[src/rtl/ps2_pkg.sv]
// Shared types and scan-code constants for the PS/2 key tracker.
package ps2_pkg;

    typedef enum logic [2:0] {
        ST_IDLE,
        ST_BRK,
        ST_EXT,
        ST_EXT_BRK,
        ST_PAUSE
    } ps2_state_e;

    localparam logic [7:0] SC_BREAK    = 8'hF0;
    localparam logic [7:0] SC_EXT      = 8'hE0;
    localparam logic [7:0] SC_PAUSE    = 8'hE1;
    localparam logic [7:0] SC_LSHIFT   = 8'h12;
    localparam logic [7:0] SC_RSHIFT   = 8'h59;
    localparam logic [7:0] SC_CAPS     = 8'h58;
    localparam logic [7:0] SC_KP_ENTER = 8'h5A;

    localparam logic [2:0] PAUSE_SKIP = 3'd7;

    // Keyboard response/status codes that never represent a key.
    localparam int unsigned N_IGNORED = 7;
    localparam logic [N_IGNORED-1:0][7:0] IGNORED_CODES = {
        8'h00, 8'hAA, 8'hEE, 8'hFA, 8'hFC, 8'hFE, 8'hFF
    };

    function automatic logic is_ignored(input logic [7:0] code);
        logic hit;
        hit = 1'b0;
        for (int unsigned i = 0; i < N_IGNORED; i++) begin
            if (code == IGNORED_CODES[i]) hit = 1'b1;
        end
        return hit;
    endfunction

endpackage

[src/rtl/ps2_key_tracker.sv]
// Decodes PS/2 set-2 byte stream into a one-deep key slot with shift/caps case.
// Optional caps-lock tracking is enabled with macro PS2_CAPS_LOCK_EN.
module ps2_key_tracker
    import ps2_pkg::*;
#(
    parameter bit SUPPRESS_REPEAT = 1'b0
) (
    input  logic       clk,
    input  logic       rst_n,
    input  logic [7:0] rx_data,
    input  logic       rx_valid,
    output logic [7:0] scan_code,
    output logic       letter_case,
    output logic       key_valid,
    input  logic       key_ready,
    output logic       overrun
);

    ps2_state_e state_q, state_d;
    logic [2:0] cnt_q, cnt_d;
    logic       shift_l_q, shift_l_d;
    logic       shift_r_q, shift_r_d;
    logic [7:0] last_make_q, last_make_d;
    logic       key_valid_q, key_valid_d;
    logic [7:0] scan_code_q, scan_code_d;
    logic       case_q, case_d;
    logic       overrun_q, overrun_d;

    logic       emit_req;
    logic       emit;
    logic [7:0] emit_code;
    logic       handshake;
    logic       caps;

`ifdef PS2_CAPS_LOCK_EN
    logic caps_q, caps_d;
    assign caps = caps_q;
`else
    assign caps = 1'b0;
`endif

    assign handshake = key_valid_q & key_ready;

    always_comb begin
        state_d     = state_q;
        cnt_d       = cnt_q;
        shift_l_d   = shift_l_q;
        shift_r_d   = shift_r_q;
        last_make_d = last_make_q;
`ifdef PS2_CAPS_LOCK_EN
        caps_d      = caps_q;
`endif
        emit_req    = 1'b0;
        emit_code   = rx_data;

        if (rx_valid) begin
            unique case (state_q)
                ST_IDLE: begin
                    if (rx_data == SC_BREAK) begin
                        state_d = ST_BRK;
                    end else if (rx_data == SC_EXT) begin
                        state_d = ST_EXT;
                    end else if (rx_data == SC_PAUSE) begin
                        state_d = ST_PAUSE;
                        cnt_d   = PAUSE_SKIP;
                    end else if (rx_data == SC_LSHIFT) begin
                        shift_l_d = 1'b1;
                    end else if (rx_data == SC_RSHIFT) begin
                        shift_r_d = 1'b1;
`ifdef PS2_CAPS_LOCK_EN
                    end else if (rx_data == SC_CAPS) begin
                        // Held caps key repeats its make; only the first one toggles.
                        if (last_make_q != SC_CAPS) caps_d = ~caps_q;
                        last_make_d = SC_CAPS;
`endif
                    end else if (!is_ignored(rx_data)) begin
                        emit_req = 1'b1;
                    end
                end
                ST_BRK: begin
                    if (rx_data == SC_LSHIFT) shift_l_d = 1'b0;
                    if (rx_data == SC_RSHIFT) shift_r_d = 1'b0;
                    if (rx_data == last_make_q) last_make_d = '0;
                    state_d = ST_IDLE;
                end
                ST_EXT: begin
                    if (rx_data == SC_BREAK) begin
                        state_d = ST_EXT_BRK;
                    end else begin
                        if (rx_data == SC_KP_ENTER) begin
                            emit_req  = 1'b1;
                            emit_code = SC_KP_ENTER;
                        end
                        state_d = ST_IDLE;
                    end
                end
                ST_EXT_BRK: begin
                    if (rx_data == last_make_q) last_make_d = '0;
                    state_d = ST_IDLE;
                end
                ST_PAUSE: begin
                    cnt_d = cnt_q - 3'd1;
                    if (cnt_q == 3'd1) state_d = ST_IDLE;
                end
                default: state_d = ST_IDLE;
            endcase
        end

        emit = emit_req && !(SUPPRESS_REPEAT && (emit_code == last_make_q));
        if (emit) last_make_d = emit_code;
    end

    always_comb begin
        key_valid_d = key_valid_q;
        scan_code_d = scan_code_q;
        case_d      = case_q;
        overrun_d   = overrun_q;

        if (emit) begin
            if (!key_valid_q || handshake) begin
                key_valid_d = 1'b1;
                scan_code_d = emit_code;
                case_d      = (shift_l_q | shift_r_q) ^ caps;
            end else begin
                overrun_d = 1'b1;
            end
        end else if (handshake) begin
            key_valid_d = 1'b0;
            overrun_d   = 1'b0;
        end
    end

    always_ff @(posedge clk or negedge rst_n) begin
        if (!rst_n) begin
            state_q     <= ST_IDLE;
            cnt_q       <= '0;
            shift_l_q   <= 1'b0;
            shift_r_q   <= 1'b0;
            last_make_q <= '0;
            key_valid_q <= 1'b0;
            scan_code_q <= '0;
            case_q      <= 1'b0;
            overrun_q   <= 1'b0;
        end else begin
            state_q     <= state_d;
            cnt_q       <= cnt_d;
            shift_l_q   <= shift_l_d;
            shift_r_q   <= shift_r_d;
            last_make_q <= last_make_d;
            key_valid_q <= key_valid_d;
            scan_code_q <= scan_code_d;
            case_q      <= case_d;
            overrun_q   <= overrun_d;
        end
    end

`ifdef PS2_CAPS_LOCK_EN
    always_ff @(posedge clk or negedge rst_n) begin
        if (!rst_n) caps_q <= 1'b0;
        else        caps_q <= caps_d;
    end
`endif

    assign key_valid   = key_valid_q;
    assign scan_code   = scan_code_q;
    assign letter_case = case_q;
    assign overrun     = overrun_q;

endmodule

[config.mk]
export PLATFORM = asap7
export DESIGN_NAME = ps2_key_tracker
export DESIGN_NICKNAME = d
export VERILOG_FILES = /design/src/rtl/ps2_pkg.sv /design/src/rtl/ps2_key_tracker.sv
export SDC_FILE = /design/constraint.sdc
export NUM_CORES = 1
export LEC_CHECK = 0
export BUFFER_PORTS_ARGS = -buffer_cell BUFx2_ASAP7_75t_R
export CORE_ASPECT_RATIO = 1.2
export CORE_UTILIZATION = 51
export CORNER = BC
export CTS_CLUSTER_SIZE = 25
export DETAILED_ROUTE_END_ITERATION = 6
export GPL_TIMING_DRIVEN = 0
export PLACE_DENSITY = 0.77
export SYNTH_ARGS = -nofsm -noshare
export SYNTH_HDL_FRONTEND = slang
export SYNTH_SLANG_ARGS = --single-unit
[constraint.sdc]
# times in ps, capacitances in fF
create_clock -name clk -period 194 [get_ports clk]
set_clock_uncertainty 10 [all_clocks]
set_input_delay 19.4 -clock clk [delete_from_list [all_inputs] [get_ports clk]]
set_output_delay 19.4 -clock clk [all_outputs]
set_load 1 [all_outputs]
[After elaboration in Yosys (flattened, before gate mapping)]
Cells that the tools add are included.
Storage, ports and cells
  output and inout bits: 11
  bits of input ports: 12
  register bits: 19
  word-level logic and storage cells: 110
Operators by class
  reduce and logical (&&, ||, !) cells: 14
  eq/ne operators: 29
  $add $sub $neg: 1
  muxes and demuxes: 56
  bitwise operators: 2
Operators by type and width (count)
  $eq A8 B8 Y1 const B: 9
  $mux W1: 39
  $mux W8: 4
  $ne A2 B2 Y1 const B: 11
  $mux W3: 7
  $eq A8 B7 Y1 const B: 2
  $pmux W3 S3: 1
  $eq A8 B5 Y1 const B: 1
  $logic_not A8 Y1: 1
  $reduce_and A8 Y1: 1
  $reduce_and A7 Y1: 1
  $eq A3 B1 Y1 const B: 2
  $pmux W1 S2: 3
  $pmux W3 S2: 1
  $reduce_and A2 Y1: 3
  $reduce_bool A2 Y1: 3
  $reduce_and A5 Y1: 1
  $ne A4 B4 Y1 const B: 1
  $eq A3 B2 Y1 const B: 1
  $eq A3 B3 Y1 const B: 1
  $logic_not A3 Y1: 1
  $reduce_and A3 Y1: 1
  $sub A3 B1 Y3 const B: 1
  $mux W2: 1
  other kinds (5): 5

[Longest topological paths before layout]
Gate-level depths: netlist (run 1).
  depth after elaboration: 25
  mapped depth: 8

[Least setup slack after synthesis (run 1)]
No wires, ideal clock.
  kind: register to register
  start: register state_q[1]
  end: register scan_code_q[0] (netlist: scan_code[0])
  stages on the path, launching flop included: 7
  arrival time: 171.0 ps
  data required time: 169.3 ps
  path slack: -1.7 ps
  path through: DFFASRHQNx1 -> INVx1 -> AND5x2 -> AO31x2 -> BUFx6f -> AND4x1 -> AO21x2
On the way
  word-level cells in the longest chain between the ends: 4
RTL lines
  from (decl): RTL line ps2_key_tracker.sv:19  | ps2_state_e state_q, state_d;
  from (signal assigned): RTL line ps2_key_tracker.sv:145  | state_q <= state_d;
  $eq A3 B2 Y1 or $logic_not A3 Y1 (tied branches): RTL line ps2_key_tracker.sv:57  | unique case (state_q)
  $pmux W1 S2: RTL line ps2_key_tracker.sv:57
  $mux W1: RTL line ps2_key_tracker.sv:56  | if (rx_valid) begin
  $reduce_and A2 Y1 (no source line)
  to (signal assigned): RTL line ps2_key_tracker.sv:151  | scan_code_q <= scan_code_d;
  to (decl): RTL line ps2_key_tracker.sv:25  | logic [7:0] scan_code_q, scan_code_d;
Parallel ways exist; a longest one is shown, timed or not.
A chain may end at the register's enable or synchronous reset.

[Worst setup path in the final report (run 1)]
  start: register state_q[1]
  end: register scan_code_q[4] (netlist: scan_code[4])
Same word-level chain as after synthesis.

==> results of run 1 <==
==> synth_stat cells, types with 3 or more instances <==
| library cell | n | area (sq um) |
|---|---|---|
| AND4x1 | 11 | 1.12 |
| AO21x2 | 8 | 0.816 |
| AO21x1 | 4 | 0.350 |
| AND3x1 | 6 | 0.525 |
| DFFASRHQNx1 | 19 | 7.20 |
| NAND2x1 | 5 | 0.437 |
| AND5x1 | 3 | 0.350 |
| NOR2x1 | 4 | 0.350 |
| OR2x2 | 3 | 0.262 |
| INVx1 | 23 | 1.01 |
| OR3x1 | 3 | 0.262 |
| OA21x2 | 6 | 0.612 |
| OAI21x1 | 4 | 0.467 |
| AND2x2 | 4 | 0.350 |
==> flip-flops by register name, summed over array words and instances (netlist names) <==
name,flops
key_valid,1
cnt_q,3
letter_case,1
scan_code,8
shift_r_q,1
shift_l_q,1
overrun,1
state_q,3
==> worst max-delay path by stage <==
stage / startpoint / to / slack [ps] / depth (start not counted)
final: state_q[1] / scan_code[4] / -2 / 6
after global placement: rx_data[5] / scan_code[6] / -12 / 8
after detailed placement: rx_data[5] / scan_code[1] / -14 / 8
after CTS: state_q[1] / scan_code[2] / -0.1 / 5
after floorplan: state_q[1] / scan_code[0] / 0.6 / 6
after global routing: state_q[1] / scan_code[5] / -4 / 6
==> worst register-to-register path, stage delays in order (launching register included) <==
cell and delay [ps]:
DFFASRHQNx1 56, AND3x4 26, OA21x2 19, AO31x2 22, BUFx6f 16, AND4x1 23, AO21x2 13
==> through the flow <==
stage | cells | hold WS (ps)
floorplan | 152 | -7.50
global route | 239 | 1.88
CTS | 233 | 1.91
finish | 239 | 1.39
global placement | 220 | 17.3
detailed placement | 220 | 18.1
==> where the power goes <==
group	switching, uW	total [uW]	internal (uW)
clock	46.2	73.9	27.6
combinational	175	395	220
sequential	27.5	235	208
==> layer usage <==
| layer | global-route usage [%] | vias to the layer above | wire length [microns] |
|---|---|---|---|
| M3 | 13.7 | 65 | 177 |
| M1 | - | 563 | - |
| M6 | 0 | 0 | 0 |
| M4 | 1.83 | 10 | 29 |
| M2 | 15.3 | 768 | 127 |
| M5 | 2.41 | 0 | 10 |
| M7 | 0 | - | 0 |
==> final cells by class <==
cell class | count | area share, %
buffer | 7 | 3.64
clock buffer | 4 | 1.21
inverter | 24 | 4.55
multi-input combinational | 83 | 39.6
sequential | 19 | 30.0
tap | 48 | 5.83
tie | 19 | 3.46
timing repair buffer | 35 | 11.7
==> logic make-up after synthesis <==
logic type	count (synthesis)	synth area share (%)
buffers and inverters	31	10.3
flip-flops	19	39.3
AO/OA/AOI/OAI	32	20.9
other	1	0.238
XOR/XNOR	2	1.75
AND/OR/NAND/NOR	49	27.6
==> timing repair <==
item | CTS | global route
endpoints found under the setup margin | 9 | 9
pin swaps | 0 | 2
setup buffers | 4 | 5
hold endpoints to repair | 22 | 0
gates cloned | 0 | 1
resized for setup | 3 | 4
hold buffers | 5 | 0
==> summary.txt, run 1 <==
Outcome: complete, but fails checks
Violated checks: negative setup slack
Clk root buf: BUFx2
Fraction of final layout cells sized beyond drive strength 1: 42.9%
Slowest CP cell: DFFASRHQNx1
MaxCap Viol Count: 0
Area grow syn2layout: 31.0%
Core footprint: 35.0 sq um
Clock transition at the registers of the reported paths: 25 ps
P_leak: 0.0125 uW
Worst R2R Path Depth: 6
Skew-Pair Late Insertion Delay: 34 ps
Final Core Density: 68.7%
Buffer and inverter count on the worst path: 1
Power Dens Cells: 29300 nW/um^2
All-Layer GR Usage: 6.83%
Die Wd: 7.47 microns
Cell count after synthesis: 134
Ports: 23
Reg2reg setup slack: -2 ps
Die area: 64.0 sq um
R2R Path End: scan_code[4]
Max VDD drop: 9.78 mV
Dpl cell area: 22.1 sq um
Async SR Flop Fraction: 100%
Vias in the first global route: 1315
# clock sinks: 19
Max incr delay on CP: 56 ps
DPL Wire Length: 270 microns
Final ANT Viol Nets: 0
WS Path Type: reg -> reg
Final Cell Area: 24.0 sq um
CP Max Fanout: 5
Yosys Warn Count: 1
Syn_area_per_cell: 0.137 sq um
Seq/Total Area, Yosys: 39.3%
#FFs+latches synth: 19
Clk buf depth: 2
Nets@finish: 204
Worst hold path class: in -> async
Pre-CTS setup slack: -13.5 ps
Worst EP arrival: 208 ps
Most frequent cells in the layout: BUFx2, INVx1, DFFASRHQNx1, TIEHIx1, AND4x1
Startpoint type of the worst setup path: flop
Yosys cell types: 35
Detailed Route Iter0 Violations: 26
Total number of vias: 1406
Routed Wire Length: 344 microns
Min Tclk post-route: 196 ps
Routed WL per cell: 1.44 microns
Reg area: 7.20 sq um
Crit end category: flop
Hold Fails Final Rpt: 0
Row count: 24
Period utilization: 101%
Drt first pass iters: 3
Tot Pwr: 704 uW
Total negative slack: -15.2 ps
Initial Util: 52.4%
Fillers: 193
Total CTS buffers: 3
Buffers added on ports: 20
Global-route wire length before repair: 583 microns
Top delay family on crit path: flip-flops
Final setup vio count: 8
Drt via density: 5.88
# DRC: 0
Mapped Area: 18.3 sq um
RSZ-0062 raised after global routing: true
Multi-input logic area: 9.52 sq um
Global route total overflow: 0
Worst-Margin Slew: 62.2 ps
Most common flop cell mapped by yosys: DFFASRHQNx1
Final worst-path setup slack: -2.44 ps
Slew HR: 80.6%
# diodes: 0
Max Freq: 5090 MHz
H-tree level count: 1
Max-slew violation count: 0
CTS tree: built
Pin count of the biggest net entering global routing: 20
Gpl congestion: 0.489
Worst path required time: 205 ps
RR Startpoint: state_q[1]
Die height: 8.57 microns
Commonest non-fill, non-tap cell in the layout: BUFx2
Crit path cell chain: AND3x4 > OA21x2 > AO31x2 > BUFx6f > AND4x1 > AO21x2
Note: power is estimated with default switching activity, not from simulation.
==> inputs of run 2 (changes only) <==
- ABC_AREA: unset -> 1
- CORE_UTILIZATION: 51 -> 52
==> run 2 against run 1 <==
  * The flow still finishes with violations (negative setup slack)
  * Clock power is essentially flat
  * Largest cell class unchanged
  * Critical path depth grew 3
  * Cell count grew 25%
  * Via count grew 12%
  * Largest power group unchanged
  * Register-to-register slack is essentially flat
==> summary.txt, run 2 <==
Outcome: complete, but fails checks
Top delay family on crit path: simple AND/OR/NAND/NOR gates
Critical Path Stages: 9
Buffers added on ports: 18
Clk buf depth: 2
Sw Share: 42.2%
# diodes: 0
Slew HR: 80.5%
Detailed Route Iter0 Violations: 14
Startpoint type of the worst setup path: flop
Max-slew violation count: 0
Most frequent cell after synthesis: NOR2x1
CP Max Fanout: 5
Switching pwr: 330 uW
Fin Hold WS: 1.57 ps
Skew-Pair Late Insertion Delay: 34 ps
Min Tclk post-route: 196 ps
Seq/Total Area, Yosys: 32.0%
Final worst-path setup slack: -1.64 ps
Core footprint: 41.7 sq um
Post-synth top cells: NOR2x1, INVx1, NAND2x1, DFFASRHQNx1, AOI21x1
Max VDD drop: 4.11 mV
CTS tree: built
Max Freq: 5110 MHz
Period utilization: 101%
Syn_area_per_cell: 0.122 sq um
Worst hold path class: in -> reg
Die area: 73.7 sq um
Worst setup path startpoint: state_q[0]
Clock share of power: 9.4%
Async SR Flop Fraction: 100%
Ports: 23
Critical Path End: scan_code[0]
Row count: 26
Routed Wire Length: 363 microns
Final ANT Viol Nets: 0
Routed WL per cell: 1.21 microns
RR Startpoint: state_q[0]
Nets@finish: 260
Power Dens Cells: 27400 nW/um^2
Cell count after synthesis: 185
Fillers: 248
Synth area leader: DFFASRHQNx1
Worst-Margin Slew: 62.4 ps
Seq pwr share: 33.7%
DPL Wire Length: 283 microns
Hold Fails Final Rpt: 0
# clock sinks: 19
Vias in the first global route: 1500
Reg area: 7.20 sq um
M4 routed WL: 20 microns
Most frequent cells in the layout: NOR2x1, BUFx2, INVx1, NAND2x1
Buffer and inverter count on the worst path: 2
Mapped Area: 22.5 sq um
Total CTS buffers: 3
All-Layer GR Usage: 6.51%
Reg2reg setup slack: -2 ps
Multi-input logic area: 13.2 sq um
Total number of vias: 1573
Max FFs per register: 8
Drt via density: 5.26
Routed wl M3: 187 microns
Fraction of final layout cells sized beyond drive strength 1: 33.2%
Die Wd: 8.01 microns
Logic pwr share: 56.9%
RSZ-0062 raised after global routing: true
Final setup vio count: 6
Dominant cells by area after synthesis: DFFASRHQNx1, NOR2x1, NAND2x1, AOI21x1, INVx1
Crit end category: flop
Crit path cell chain: BUFx3 > AND3x2 > INVx2 > AOI21x1 > NAND3x1 > OAI21x1 > NAND3x2 > NOR2x1 > NOR2x1
Most common flop cell mapped by yosys: DFFASRHQNx1
P_leak: 0.0150 uW
Clock transition at the registers of the reported paths: 25 ps
Clk root buf: BUFx2
Global route total overflow: 0
M2 Routed Length: 140 microns
Gpl congestion: 0.492
WS Path Type: reg -> reg
Internal power: 452 uW
R2R Path End: scan_code[0]
Violated checks: negative setup slack
Initial Util: 54.0%
Critical Path Most Common Cell: NOR2x1
# DRC: 0
Die height: 9.21 microns
Global-route wire length before repair: 628 microns
Pin count of the biggest net entering global routing: 20
Total negative slack: -5.88 ps
Yosys cell types: 26
Yosys top cell area share: 32.0%
Slowest CP cell: DFFASRHQNx1
MaxCap Viol Count: 0
Worst R2R Path Depth: 9
Commonest non-fill, non-tap cell in the layout: NOR2x1
Drt first pass iters: 2
Max incr delay on CP: 42 ps
#FFs+latches synth: 19
Area grow syn2layout: 26.6%
Yosys Warn Count: 1
Worst path required time: 205 ps
H-tree level count: 1
Worst EP arrival: 207 ps
## run 2: changes by cell type after synthesis, moves of 4 or more
cell and delta:
AOI21x1 +11, NOR2x1 +35, AND4x1 -10, NAND2x2 +7, INVx2 +4, AO21x2 -8
INVx1 +4, NAND2x1 +19, NOR2x2 +4
## run 2: logic make-up (layout without fill, tap and decap cells)
kind of cell	Yosys count	after routing	synth area share, %
buf+inv	40	83	10.7
compound gates	31	31	15.2
flops	19	19	32.0
simple gates	94	95	42.0
other cells	1	19	0.194
## run 2: how the worst min path moves through the flow
stage | slack [ps] | to | startpoint | cells past startpoint
detailed placement | 19 | cnt_q[1] | rst_n | 1
finish | 2 | scan_code[6] | rx_data[6] | 4
floorplan | -8 | cnt_q[0] | rst_n | 0
global placement | 18 | cnt_q[1] | rst_n | 1
global route | 0.3 | scan_code[5] | rx_data[5] | 4
CTS | 0.2 | scan_code[7] | rx_data[7] | 4
## run 2: layout make-up
class	count	share of cell area (%)
Multi-Input combinational cell	126	46.2
Tap cell	52	5.32
Inverter	34	5.99
Sequential cell	19	25.3
Tie cell	19	2.92
Buffer	6	2.61
Clock buffer	4	1.02
Timing Repair Buffer	39	10.6
## run 2: worst min-delay path: stages
cell and delay [ps]:
BUFx2 11, BUFx6f 13, NOR2x1 8, NOR2x1 6
## run 2: routing by layer
| metal | part of all wire (%) | track usage, % | vias up |
|---|---|---|---|
| M4 | 5.5 | 1.05 | 14 |
| M6 | 0 | 0 | 0 |
| M3 | 52 | 13.9 | 62 |
| M1 | - | - | 667 |
| M2 | 39 | 13.8 | 830 |
| M5 | 3.9 | 2.81 | 0 |
| M7 | 0 | 0 | - |
## run 2: power groups by stage
| stage | registers (uW) | logic (uW) | clock network [uW] |
|---|---|---|---|
| after floorplan | 267 | 312 | 0 |
| after global placement | 271 | 384 | 0 |
| after detailed placement | 272 | 386 | 0 |
| after CTS | 264 | 443 | 74.5 |
| after global routing | 266 | 469 | 79.2 |
| final | 263 | 445 | 73.7 |
## run 2: timing repair
item	CTS	global route
setup buffers	8	1
endpoints found under the setup margin	11	12
cloned	1	0
pin swaps	5	6
resized for setup	3	1
hold buffers	11	1
hold endpoints to repair	28	1
## run 2: metrics by stage
| step | area (sq um) | total power [uW] | std cells | worst slack (ps) | util [%] |
|---|---|---|---|---|---|
| final | 28.5 | 782 | 299 | -1.64 | 68.3 |
| after global routing | 28.5 | 814 | 299 | -10.9 | 68.3 |
| after CTS | 28.3 | 781 | 297 | -3.02 | 67.9 |
| after detailed placement | 26.1 | 658 | 273 | -17.9 | 62.7 |
| after global placement | 26.1 | 655 | 273 | -16.6 | 62.7 |
| after floorplan | 23.3 | 580 | 203 | -3.22 | - |
==> inputs of run 3 (changes only) <==
- CORE_UTILIZATION: 52 -> 60
- PLACE_DENSITY: 0.77 -> 0.84
- SKIP_LAST_GASP: unset -> 1
- clock period: 194 -> 230 ps (I/O delays scaled with it)
==> run 3 against run 2 <==
  * The flow now finishes without violations
  * Fmax fell by 10%
  * Routed wire length down 3.3%
  * Critical path depth fell by 2
  * Register-to-register slack improved by 13 ps
  * Combinational power is 26% lower
  * Die area is 10% lower
  * Setup slack gained 13 ps
  * Clock-buffer cell count unchanged
  * Sequential power down 14%
  * Hold slack gained 2.2 ps
  * Critical path type unchanged
==> summary.txt, run 3 (synthesis gave the netlist of run 2 again) <==
# clock sinks: 19
Global-route wire length before repair: 623 microns
Placed instance count: 269
Final worst-path setup slack: 11.5 ps
Max VDD drop: 9.51 mV
H-tree level count: 1
Fin Hold WS: 3.81 ps
Die Wd: 7.59 microns
Drt via density: 5.31
Reg area: 7.20 sq um
Die area: 66.1 sq um
Period utilization: 95.0%
Fillers: 187
Worst path required time: 242 ps
Max Freq: 4580 MHz
RSZ-0062 raised after global routing: false
Power Dens Cells: 22700 nW/um^2
Area grow syn2layout: 20.4%
Buffers added on ports: 18
Max FFs per register: 8
Routed WL per cell: 1.24 microns
Slew HR: 75.6%
Pre-CTS setup slack: 13.3 ps
# DRC: 0
Commonest non-fill, non-tap cell in the layout: NOR2x1
Final setup vio count: 0
Drt first pass iters: 3
Clk root buf: BUFx2
Initial Util: 62.5%
P_leak: 0.0138 uW
CP Max Fanout: 10
Clk buf depth: 2
MaxCap Viol Count: 0
CTS tree: built
Most frequent cells in the layout: NOR2x1, BUFx2, INVx1, NAND2x1
Clock transition at the registers of the reported paths: 24 ps
Gpl congestion: 0.487
Core footprint: 36.0 sq um
Hold Fails Final Rpt: 0
Crit end category: flop
# resized after CTS: 0
Die height: 8.71 microns
Final Core Density: 75.2%
WS Path Type: reg -> reg
Pin count of the biggest net entering global routing: 20
Routed Wire Length: 351 microns
Global route total overflow: 0
Fin cells: 284
Total negative slack: 0 ps
Outcome: complete, no violations
Setup repair bufs after CTS: 0
Total number of vias: 1509
Ports: 23
Skew-Pair Late Insertion Delay: 34 ps
Row count: 24
Worst hold path class: in -> reg
Worst-Margin Slew: 78.0 ps
Worst EP arrival: 230 ps
Vias in the first global route: 1481
# diodes: 0
All-Layer GR Usage: 7.21%
Detailed Route Iter0 Violations: 24
Max-slew violation count: 0
Startpoint type of the worst setup path: flop
Fraction of final layout cells sized beyond drive strength 1: 28.4%
Final ANT Viol Nets: 0
Nets@finish: 249
Min Tclk post-route: 219 ps
Total CTS buffers: 3
DPL Wire Length: 297 microns
Multi-input logic area: 12.9 sq um
## run 3: cell count changes in the layout (fill, tap and decap cells not counted)
cell     previous run  this run
AND3x1              6         7
BUFx2              35        34
INVx2               7         4
BUFx6f              5         4
INVx1              24        27
NAND3x2             2         1
BUFx3               9         1
AND3x2              1         0
## run 3: area by class of cell
type                       instances  share of cell area [%]
multi-input combinational        125                    47.4
sequential                        19                    26.6
timing repair buffer              29                    7.80
inverter                          34                    6.13
tap                               48                    5.16
tie                               19                    3.07
buffer                             6                    2.74
clock buffer                       4                    1.08
## run 3: path summary, 6_finish.rpt
kind	from	endpoint	slack, ps	cells after the start
max	state_q[0]	overrun	11	7
min	rx_data[7]	scan_code[7]	4	4
max reg2reg	state_q[0]	overrun	11	7
min reg2reg	shift_l_q	shift_l_q	30	1
max in group asynchronous	rst_n	scan_code[5]	189	3
min in group asynchronous	rst_n	cnt_q[2]	5	3
## run 3: power breakdown
group | internal [uW] | total, uW | switching (uW)
registers | 193 | 225 | 31.4
logic | 135 | 328 | 192
clock network | 23.3 | 61.5 | 38.3
total | 352 | 614 | 262
## run 3: stage by stage
step	instance area [sq um]	power [uW]
floorplan	23.3	488
global placement	26.0	548
detailed placement	26.0	555
CTS	27.1	619
global route	27.1	640
finish	27.1	614
## run 3: worst max-delay path, stage by stage (launching register included)
cell         delay [ps]
DFFASRHQNx1          42
BUFx3                19
AND3x1               28
OAI21x1              18
NOR2x1               12
NAND3x1               9
AOI21x1              36
OA21x2               28
## run 3: metal layers
metal	track usage [%]	wire length, microns	vias up
M1	-	-	644
M2	15.1	129	785
M3	15.5	180	67
M4	1.18	26	13
M5	3.12	15	0
M6	0	0	0
M7	0	0	-
## run 3: timing repair
action	in CTS	in global routing
endpoints found under the setup margin	0	0
endpoints found under the hold margin	28	0
hold buffers	11	0
